$ cat src/rtl/write_port_arbiter_pkg.sv
`default_nettype none
// ============================================================================
//  Module      : write_port_arbiter_pkg
//  Description : Shared helpers for the write-port arbiter and its checkers:
//                source-id width derivation and a contention test.
//  Revision    : 1.0 - initial release
// ============================================================================
package write_port_arbiter_pkg;

    // Width of an index into n requesters, never narrower than one bit.
    function automatic int sw_of(input int n);
        return (n <= 1) ? 1 : $clog2(n);
    endfunction

    // True when at least two bits of v are set (clearing the lowest set bit
    // leaves something behind). Vectors up to 64 bits, zero-extended.
    function automatic logic popcnt_ge2(input logic [63:0] v);
        return (v & (v - 64'd1)) != 64'd0;
    endfunction

endpackage
`default_nettype wire

$ cat src/rtl/write_port_arbiter_rr_pick.sv
`default_nettype none
// ============================================================================
//  Module      : write_port_arbiter_rr_pick
//  Description : Combinational rotate-priority picker. Searches req upward
//                from ptr, wrapping at NREQ-1, and returns the first hit as
//                a one-hot grant plus its encoded index.
//  Revision    : 1.0 - initial release
// ============================================================================
module write_port_arbiter_rr_pick
    import write_port_arbiter_pkg::*;
#(
    parameter int NREQ = 2,
    localparam int SW  = sw_of(NREQ)
) (
    input  logic [NREQ-1:0] req,
    input  logic [SW-1:0]   ptr,
    output logic [NREQ-1:0] gnt,
    output logic [SW-1:0]   idx,
    output logic            any
);

    int w_k;

    // First requester at or after ptr (circularly) wins.
    always_comb begin
        gnt = '0;
        idx = '0;
        any = 1'b0;
        w_k = 0;
        for (int i = 0; i < NREQ; i++) begin
            w_k = int'(ptr) + i;
            if (w_k >= NREQ) begin
                w_k = w_k - NREQ;
            end
            if (!any && req[w_k]) begin
                any      = 1'b1;
                idx      = SW'(w_k);
                gnt[w_k] = 1'b1;
            end
        end
    end

endmodule
`default_nettype wire

$ cat src/rtl/write_port_arbiter.sv
`default_nettype none
// ============================================================================
//  Module      : write_port_arbiter
//  Description : Round-robin arbiter in front of a single-register write
//                target. One registered write strobe per cycle, plus a
//                saturating count of cycles with competing requests.
//  Revision    : 1.0 - initial release
// ============================================================================
module write_port_arbiter
    import write_port_arbiter_pkg::*;
#(
    parameter int NREQ = 2,
    parameter int DW   = 1,
    parameter int CW   = 8,
    localparam int SW  = sw_of(NREQ)
) (
    input  logic                 clk,
    input  logic                 rst,
    input  logic [NREQ-1:0]      req_valid,
    input  logic [NREQ*DW-1:0]   req_data,
    output logic [NREQ-1:0]      req_ready,
    output logic                 wr_en,
    output logic [DW-1:0]        wr_data,
    output logic [SW-1:0]        wr_src,
    output logic [CW-1:0]        conflict_cnt,
    output logic                 conflict_sat
);

    localparam logic [SW-1:0] c_last    = SW'(NREQ - 1);
    localparam logic [CW-1:0] c_cnt_max = '1;

    logic [SW-1:0]   r_ptr;
    logic [NREQ-1:0] w_gnt;
    logic [SW-1:0]   w_idx;
    logic            w_any;
    logic            w_xfer;
    logic            w_conflict;
    logic            r_wr_en;
    logic [DW-1:0]   r_wr_data;
    logic [SW-1:0]   r_wr_src;
    logic [CW-1:0]   r_cnt;
    logic            r_sat;

    write_port_arbiter_rr_pick #(
        .NREQ (NREQ)
    ) u_pick (
        .req (req_valid),
        .ptr (r_ptr),
        .gnt (w_gnt),
        .idx (w_idx),
        .any (w_any)
    );

    // Grants are suppressed during reset so no handshake can slip through;
    // any grant given is by construction a transfer (valid is set).
    always_comb begin
        req_ready  = rst ? '0 : w_gnt;
        w_xfer     = w_any && !rst;
        w_conflict = popcnt_ge2(64'(req_valid));
    end

    // Priority pointer: the requester after the last winner goes first next.
    always_ff @(posedge clk) begin
        if (rst) begin
            r_ptr <= '0;
        end else if (w_xfer) begin
            r_ptr <= (w_idx == c_last) ? '0 : w_idx + 1'b1;
        end
    end

    // Output register: strobe for one cycle per transfer, data/src hold otherwise.
    always_ff @(posedge clk) begin
        if (rst) begin
            r_wr_en   <= 1'b0;
            r_wr_data <= '0;
            r_wr_src  <= '0;
        end else begin
            r_wr_en <= w_xfer;
            if (w_xfer) begin
                r_wr_data <= req_data[w_idx*DW +: DW];
                r_wr_src  <= w_idx;
            end
        end
    end

    // Saturating contention counter with a sticky flag raised on reaching max.
    always_ff @(posedge clk) begin
        if (rst) begin
            r_cnt <= '0;
            r_sat <= 1'b0;
        end else if (w_conflict && (r_cnt != c_cnt_max)) begin
            r_cnt <= r_cnt + 1'b1;
            if (r_cnt == c_cnt_max - 1'b1) begin
                r_sat <= 1'b1;
            end
        end
    end

    assign wr_en        = r_wr_en;
    assign wr_data      = r_wr_data;
    assign wr_src       = r_wr_src;
    assign conflict_cnt = r_cnt;
    assign conflict_sat = r_sat;

endmodule
`default_nettype wire

$ cat config.mk
export PLATFORM = asap7
export DESIGN_NAME = write_port_arbiter
export DESIGN_NICKNAME = d
export VERILOG_FILES = /design/src/rtl/write_port_arbiter_pkg.sv /design/src/rtl/write_port_arbiter_rr_pick.sv /design/src/rtl/write_port_arbiter.sv
export SDC_FILE = /design/constraint.sdc
export NUM_CORES = 1
export LEC_CHECK = 0
export BUFFER_PORTS_ARGS = -buffer_cell BUFx4_ASAP7_75t_R
export CAP_MARGIN = 0
export CORE_MARGIN = 1
export CORE_UTILIZATION = 50
export CORNER = BC
export DETAILED_ROUTE_END_ITERATION = 10
export GPL_TIMING_DRIVEN = 0
export PLACE_DENSITY = 0.86
export SLEW_MARGIN = 20
export SYNTH_ARGS = -nofsm -noshare
export SYNTH_HDL_FRONTEND = slang
export SYNTH_SLANG_ARGS = --single-unit
$ cat constraint.sdc
# times in ps, capacitances in fF
create_clock -name clk -period 230 [get_ports clk]
set_input_delay 11.5 -clock clk [delete_from_list [all_inputs] [get_ports clk]]
set_output_delay 11.5 -clock clk [all_outputs]
set_load 10 [all_outputs]
==> results.cfg, run 1 <==
[sta]
clock_skew_ps = 2.67
relSlewSlack_pct = 86.4
fmaxAchievable_ghz = 6.11
rsz0062_at_grt = no
fin_tns_setup_ps = 0
worst_slew_pin_slew_ps = 43.4
setup_viol = 0
layout_min_cycle_time_ps = 164
period_share_pct = 71.2
hold_violations = 0
slew_viol_final = 0

[yosys]
synth_comb_area_leader = simple AND/OR/NAND/NOR gates
avgSynthCellArea_um2 = 0.125
synthXorXnorAreaFrac_pct = 0
async_flop_share_pct = 0
ys_types = 24
synth_top_area_share_pct = 41.0
yosysWarnings = 1
synth_fp_nets = 80
synth_top_cell_by_area = DFFHQNx1
synth_compound_area_share_pct = 23.3
synth_area_um2 = 9.24
synth-seq-cells = 13
synth_adder_area_share_pct = 0
synth_area_leaders = DFFHQNx1 (41%), NOR2x1 (7.6%), INVx1 (7.1%)
synthSimpleGateAreaFrac_pct = 25.6
syn_inst = 74
ys_seq_area_share_pct = 41.0
yosysMostFrequentCell = INVx1
yosys-top-cells-count = INVx1 (15), DFFHQNx1 (13), NOR2x1 (8)
synth_ff_type = DFFHQNx1

[pwr]
switchingPower_uw = 51.1
max-vdd-ir-drop_mv = 3.77
seqPwrFrac_pct = 51.1
power_switching_share_pct = 29.2
power_frac_comb_pct = 19.3
clkPwrFrac_pct = 29.6
p_leak_uw = 0.00741
p_int_uw = 124
powerDensity_mw_per_mm2 = 14200

[floorplan]
die_area_um2 = 39.7
die_x_um = 6.30
core_um2 = 17.3
num_rows = 15
start_util_pct = 53.5
io_pins = 20
fp.dieH_um = 6.30

[status]
status = completed

[detailed_routing]
vias = 667
drtIter0Drc = 16
wl_m4_um = 16
totalWireLength_um = 155
firstDrtPassIters = 4
ant_nets = 0
wl_m2_um = 56
detail_route.wl_per_cell_um = 1.22
wl_m3_um = 76
drcViolationCount = 0
via_per_inst = 5.25

[global_routing]
grt_pass1_wl_um = 273
grt-ovfl-total = 0
track_usage_pct = 5.39
grt_max_degree = 11
grt_pass1_vias = 670

[place]
dp.cells = 121
dp_hpwl_um = 118
place.gp.congestion = 0.489
port_buffers = 17
placed_cell_area_um2 = 11.9

[critical_path]
cp.arrival_ps = 185
start_kind = flip-flop
r2r_cells = 4
required_ps = 251
critPathCaptureType = flip-flop
path_max_fanout = 5
worstSetupPathType = reg -> reg

[final_layout]
nets = 104
stdcell_area_um2 = 12.3
final_cells = 127
antennaDiodeCount = 0
drive_gt1_share_pct = 40.2
area_growth_pct = 33.0
n_fill_cell = 86

[cts]
cts_setup_buffers = 0
clock-sinks = 13
cts_tree = built
cts_made_buffers = 3
post_cts_resized = 0
htree_levels = 1
clock_path_buffers = 2
clk_latency_ps = 31
path_clk_slew_ps = 19
root_buffer = BUFx2

[min_path]
worst_hold_path_type = in -> reg
whs_path_depth = 3

[flow_run]
max-cap-violations = 0
per-layer routing:
metal / vias to the layer above / part of all wire (%) / track usage (%)
M7: - / 0 / 0
M6: 0 / 0 / 0
M5: 0 / 3.9 / 2.21
M4: 13 / 10 / 3.30
M3: 37 / 49 / 10.8
M2: 328 / 36 / 10.0
M1: 289 / - / -
registers in the layout, summed over array words and instances, names as in the netlist:
signal	count
r_ptr	1
conflict_cnt	8
wr_data	1
wr_src	1
conflict_sat	1
wr_en	1
path summary, 6_finish.rpt:
path	from	end	slack, ps
setup / recovery	conflict_cnt[6]$_SDFFE_PP0P_	conflict_sat$_SDFFE_PP0P_	66
hold reg to reg	conflict_sat$_SDFFE_PP0P_	conflict_sat$_SDFFE_PP0P_	37
setup reg to reg	conflict_cnt[6]$_SDFFE_PP0P_	conflict_sat$_SDFFE_PP0P_	66
hold / removal	rst	conflict_cnt[5]$_SDFFE_PP0P_	7
cells by family after synthesis:
family	Yosys count
compound gates	19
simple gates	24
flops	13
buf+inv	18
per-stage QoR:
step                power (uW)  hold slack [ps]  utilization [%]  setup WS [ps]
floorplan                  117             21.5                -           71.6
global placement           125             31.0             68.6           66.9
detailed placement         126             31.2             68.6           66.7
CTS                        176             7.27             71.1           65.8
global route               179             7.40             71.1           60.4
finish                     175             6.57             71.1           66.3
layout by cell type (no fill, tap or decap):
cell type / count
OAI21x1: 2
BUFx4: 17
OR3x1: 1
BUFx2: 7
OA21x2: 2
OR4x1: 3
BUFx3: 1
AND2x4: 1
AOI21x1: 4
OR3x2: 1
NOR2x1: 8
OR2x4: 1
NAND3x1: 1
BUFx4f: 1
AO21x1: 4
DFFHQNx1: 13
INVx1: 15
AND4x2: 1
AND2x2: 2
AND4x1: 1
OAI22x1: 1
OA211x2: 5
AOI211x1: 1
NAND2x1: 3
AND3x1: 1
repair_timing:
item | in CTS | in global routing
endpoints found under the setup margin | 0 | 0
endpoints found under the hold margin | 3 | 0
hold buffers | 2 | 0
power by group through the flow:
stage	sequential (uW)	combinational, uW	clock, uW
3_3_place_gp	92.4	33.0	0
2_1_floorplan	92.3	25.1	0
3_5_place_dp	92.5	33.2	0
5_1_grt	89.5	35.1	54.5
4_1_cts	89.5	34.1	52.0
6_report	89.5	33.9	51.8
area by class of cell:
| type | count | area (um^2) | share of cell area (%) |
|---|---|---|---|
| Clock buffer | 4 | 0.292 | 2.37 |
| Inverter | 15 | 0.656 | 5.34 |
| Timing Repair Buffer | 19 | 1.88 | 15.3 |
| Buffer | 3 | 0.277 | 2.25 |
| Tap cell | 30 | 0.875 | 7.12 |
| Sequential cell | 13 | 3.79 | 30.8 |
| Multi-Input combinational cell | 43 | 4.52 | 36.8 |
critical path, stage by stage, from the launching register on:
cell and delay [ps]:
DFFHQNx1 49, OR4x1 36, OR3x2 31, OR4x1 29, AOI21x1 9
(Power assumes the default switching activity.)
==> run 2, diff against run 1 <==
- clock period: 230 -> 165 ps (I/O delays scaled with it)
==> run 2 against run 1 <==
Non-clock buffer count increased by 4. Design area increased by 2.7%. Clock skew decreased by 0.072 ps. Die area unchanged. Largest power group unchanged. Via count increased by 3.7%. Critical endpoint unchanged. Combinational power increased by 41%. Wire length increased by 2.6%. Worst setup slack got worse by 61 ps. Hold slack got worse by 3.1 ps. First-iteration DRC count increased by 69%. Clock-buffer cell count unchanged.
==> results.cfg, run 2 (same netlist as run 1, synthesis figures left out) <==
[critical_path]
start_kind = flip-flop
required_ps = 187
worst_r2r_startpoint = conflict_cnt[6]$_SDFFE_PP0P_
critPathCaptureType = flip-flop
path_max_fanout = 4
cp.arrival_ps = 181
setup.worst_path.start = conflict_cnt[6]$_SDFFE_PP0P_
worstSetupPathType = reg -> reg

[sta]
setup_viol = 0
slew_viol_final = 0
relSlewSlack_pct = 86.2
hold_violations = 0
worst_slew_pin_slew_ps = 44.1
fmaxAchievable_ghz = 6.27
hold_slack_ps = 3.51
period_share_pct = 96.6
layout_min_cycle_time_ps = 159
clock_skew_ps = 2.60

[pwr]
powerDensity_mw_per_mm2 = 19400
p_int_uw = 173
p_leak_uw = 0.00793
power_switching_share_pct = 29.3
switchingPower_uw = 71.7
max-vdd-ir-drop_mv = 5.28
total_power_uw = 245
power_frac_comb_pct = 19.5
clkPwrFrac_pct = 29.6
seqPwrFrac_pct = 50.9

[place]
port_buffers = 17
place.gp.congestion = 0.489
dp_hpwl_um = 118
placed_cell_area_um2 = 11.9

[floorplan]
io_pins = 20
num_rows = 15
fp.dieH_um = 6.30
die_area_um2 = 39.7
start_util_pct = 53.5
core_um2 = 17.3
die_x_um = 6.30

[final_layout]
drive_gt1_share_pct = 42.6
stdcell_area_um2 = 12.6
antennaDiodeCount = 0
final_cell_mix = BUFx4 (17), INVx1 (15), DFFHQNx1 (13)
area_growth_pct = 36.6
n_fill_cell = 86
largest_reg_flops = 8
layout_commonest_cell = BUFx4
nets = 108

[detailed_routing]
drtIter0Drc = 27
ant_nets = 0
detail_route.wl_per_cell_um = 1.21
drcViolationCount = 0
via_per_inst = 5.28
firstDrtPassIters = 4
vias = 692
totalWireLength_um = 159

[global_routing]
grt_pass1_vias = 672
grt-ovfl-total = 0
grt_max_degree = 11
track_usage_pct = 5.37
grt_pass1_wl_um = 274

[cts]
path_clk_slew_ps = 19
post_cts_resized = 0
htree_levels = 1
root_buffer = BUFx2
cts_tree = built
clk_latency_ps = 31
clock-sinks = 13
cts_made_buffers = 3
clock_path_buffers = 2

[flow_run]
max-cap-violations = 0

[min_path]
worst_hold_path_type = in -> reg
min_from = rst

[status]
status = completed
run 2: changes by cell type in the layout (fill, tap and decap cells not counted), sizes merged:
| cell | change |
|---|---|
| BUF | +4 |
run 2: worst paths after layout:
check	endpoint	slack, ps	cells after the start
worst max register to register	conflict_sat$_SDFFE_PP0P_	6	4
worst max-delay path	conflict_sat$_SDFFE_PP0P_	6	4
worst min register to register	conflict_sat$_SDFFE_PP0P_	37	1
worst min-delay path	conflict_cnt[5]$_SDFFE_PP0P_	4	3
run 2: metal layers:
layer / vias up / routed length, um / GRT usage, %
M5: 0 / 6 / 2.21
M3: 33 / 79 / 10.6
M2: 349 / 58 / 10.1
M7: - / 0 / 0
M4: 13 / 15 / 3.30
M6: 0 / 0 / 0
M1: 297 / - / -
run 2: metrics by stage:
step,setup TNS [ps],std cells,utilization [%],setup WS [ps]
2_1_floorplan,0,74,-,6.57
3_3_place_gp,0,121,68.6,1.88
3_5_place_dp,0,121,68.6,1.70
4_1_cts,0,128,71.6,0.827
5_1_grt,-0.492,131,73.1,-0.492
6_report,0,131,73.1,5.56
run 2: power by group through the flow:
| stage | clock network (uW) | registers (uW) | logic [uW] |
|---|---|---|---|
| 6_report | 72.6 | 125 | 47.8 |
| 5_1_grt | 75.9 | 125 | 49.5 |
| 4_1_cts | 72.4 | 125 | 48.0 |
| 3_5_place_dp | 0 | 129 | 46.3 |
| 3_3_place_gp | 0 | 129 | 46.0 |
| 2_1_floorplan | 0 | 129 | 35.0 |
run 2: final cells by class:
class                      instances  area, um^2  share of cell area [%]
timing repair buffer              23        2.22                    17.6
sequential                        13        3.79                    30.0
inverter                          15       0.656                    5.20
tap                               30       0.875                    6.93
multi-input combinational         43        4.52                    35.8
buffer                             3       0.277                    2.19
clock buffer                       4       0.292                    2.31
run 2: critical path, stage by stage, from the launching register on:
cell      delay [ps]
DFFHQNx1          45
OR4x1             36
OR3x2             31
OR4x1             29
AOI21x1            9
run 2: repair_timing:
item                                   CTS  global route
setup endpoints to repair                0             1
setup buffers                            0             3
hold buffers                             3             0
endpoints found under the hold margin    3             0
==> run 3, diff against run 2 <==
- CAP_MARGIN: 0 -> 15
- PLACE_DENSITY: 0.86 -> not set
- PLACE_DENSITY_LB_ADDON: not set -> 0.25
==> run 3 against run 2 <==
Clock skew shrank 0.97 ps. Power shrank 0.58%. Cell count shrank 1.5%. Critical path type unchanged.
==> results.cfg, run 3 (same netlist as run 1, synthesis figures left out) <==
[floorplan]
fp.dieH_um = 6.30
die_area_um2 = 39.7
start_util_pct = 53.5
num_rows = 15
die_x_um = 6.30
io_pins = 20
core_um2 = 17.3

[sta]
worst_slew_pin_slew_ps = 42.3
fin_ws_ps = 5.46
setup_viol = 0
relSlewSlack_pct = 86.8
period_share_pct = 96.7
rsz0062_at_grt = no
slew_viol_final = 0
fin_tns_setup_ps = 0
clock_skew_ps = 1.62
fmaxAchievable_ghz = 6.27
layout_min_cycle_time_ps = 160
hold_violations = 0

[final_layout]
seq_area_um2 = 3.79
multi_input_area_um2 = 4.52
drive_gt1_share_pct = 41.4
largest_reg_flops = 8
nets = 106
layout_commonest_cell = BUFx4
antennaDiodeCount = 0
n_fill_cell = 100
final_cell_mix = BUFx4 (17), INVx1 (15), DFFHQNx1 (13)
area_growth_pct = 34.7

[place]
port_buffers = 17
pre_cts_ws_ps = 1.69
place.gp.congestion = 0.517
dp_hpwl_um = 121

[detailed_routing]
via_per_inst = 5.22
detail_route.wl_per_cell_um = 1.22
vias = 674
drtIter0Drc = 15
ant_nets = 0
drcViolationCount = 0
wl_m3_um = 72
firstDrtPassIters = 2
totalWireLength_um = 158
wl_m4_um = 11
wl_m2_um = 67

[min_path]
worst_hold_path_type = in -> reg
whs_path_depth = 3
hold_end = conflict_cnt[5]$_SDFFE_PP0P_
min_from = rst

[critical_path]
worstSetupPathType = reg -> reg
r2r_cells = 4
cp.arrival_ps = 180
path_max_fanout = 3
start_kind = flip-flop
worst_r2r_startpoint = conflict_cnt[4]$_SDFFE_PP0P_
reg2reg_setup_slack_ps = 5
worst_r2r_endpoint = conflict_sat$_SDFFE_PP0P_
required_ps = 185
critPathCaptureType = flip-flop

[cts]
clk_latency_ps = 30
htree_levels = 1
cts_made_buffers = 3
clock_path_buffers = 2
path_clk_slew_ps = 17
root_buffer = BUFx2
cts_tree = built
clock-sinks = 13
post_cts_resized = 0

[pwr]
p_leak_uw = 0.00761
powerDensity_mw_per_mm2 = 19600
max-vdd-ir-drop_mv = 4.91

[global_routing]
m3_usage_pct = 9.54
track_usage_pct = 5.21
grtUsagem4_pct = 2.37
grt-busiest-layer = M2
grt_pass1_wl_um = 274
grt-ovfl-total = 0
grt_max_degree = 11
grt_pass1_vias = 677
use_m2_pct = 11.2

[flow_run]
max-cap-violations = 0

[status]
status = completed
-- run 3: where the power goes --
group,total [uW],switching [uW],internal (uW)
Sequential,125,2.53,122
Clock,71.0,38.8,32.3
Combinational,47.9,29.0,18.9
Total,244,70.3,173
-- run 3: area by class of cell --
class,instances,area share (%)
Buffer,3,2.22
Clock buffer,4,2.34
Inverter,15,5.27
Multi-Input combinational cell,43,36.3
Sequential cell,13,30.4
Tap cell,30,7.03
Timing Repair Buffer,21,16.4
-- run 3: worst max path at each step --
stage,start,endpoint,slack (ps),cells after the start
global route,conflict_cnt[7]$_SDFFE_PP0P_,conflict_sat$_SDFFE_PP0P_,1,4
detailed placement,conflict_cnt[6]$_SDFFE_PP0P_,conflict_sat$_SDFFE_PP0P_,2,4
CTS,conflict_cnt[4]$_SDFFE_PP0P_,conflict_sat$_SDFFE_PP0P_,5,4
floorplan,conflict_cnt[6]$_SDFFE_PP0P_,conflict_sat$_SDFFE_PP0P_,7,4
finish,conflict_cnt[4]$_SDFFE_PP0P_,conflict_sat$_SDFFE_PP0P_,5,4
global placement,conflict_cnt[6]$_SDFFE_PP0P_,conflict_sat$_SDFFE_PP0P_,2,4
-- run 3: critical path, stage by stage, from the launching register on --
cell and delay (ps):
DFFHQNx1 45, OR4x1 35, OR3x2 31, OR4x1 29
AOI21x1 9
-- run 3: per-layer routing --
layer,vias up,share of wire [%]
M1,293,-
M2,337,42
M3,31,46
M4,13,7.0
M5,0,3.8
M6,0,0
M7,-,0
-- run 3: through the flow --
step	util (%)	cells	power [uW]	area [um^2]	hold slack, ps
CTS	72.1	129	244	12.5	6.03
detailed placement	68.6	121	175	11.9	28.1
global placement	68.6	121	175	11.9	27.9
finish	72.1	129	244	12.5	5.48
global route	72.1	129	250	12.5	5.51
floorplan	-	74	164	9.24	18.3
-- run 3: what timing repair did --
action                     CTS  global route
hold endpoints to repair     3             0
hold buffers                 3             0
setup buffers                1             0
setup endpoints to repair    1             0
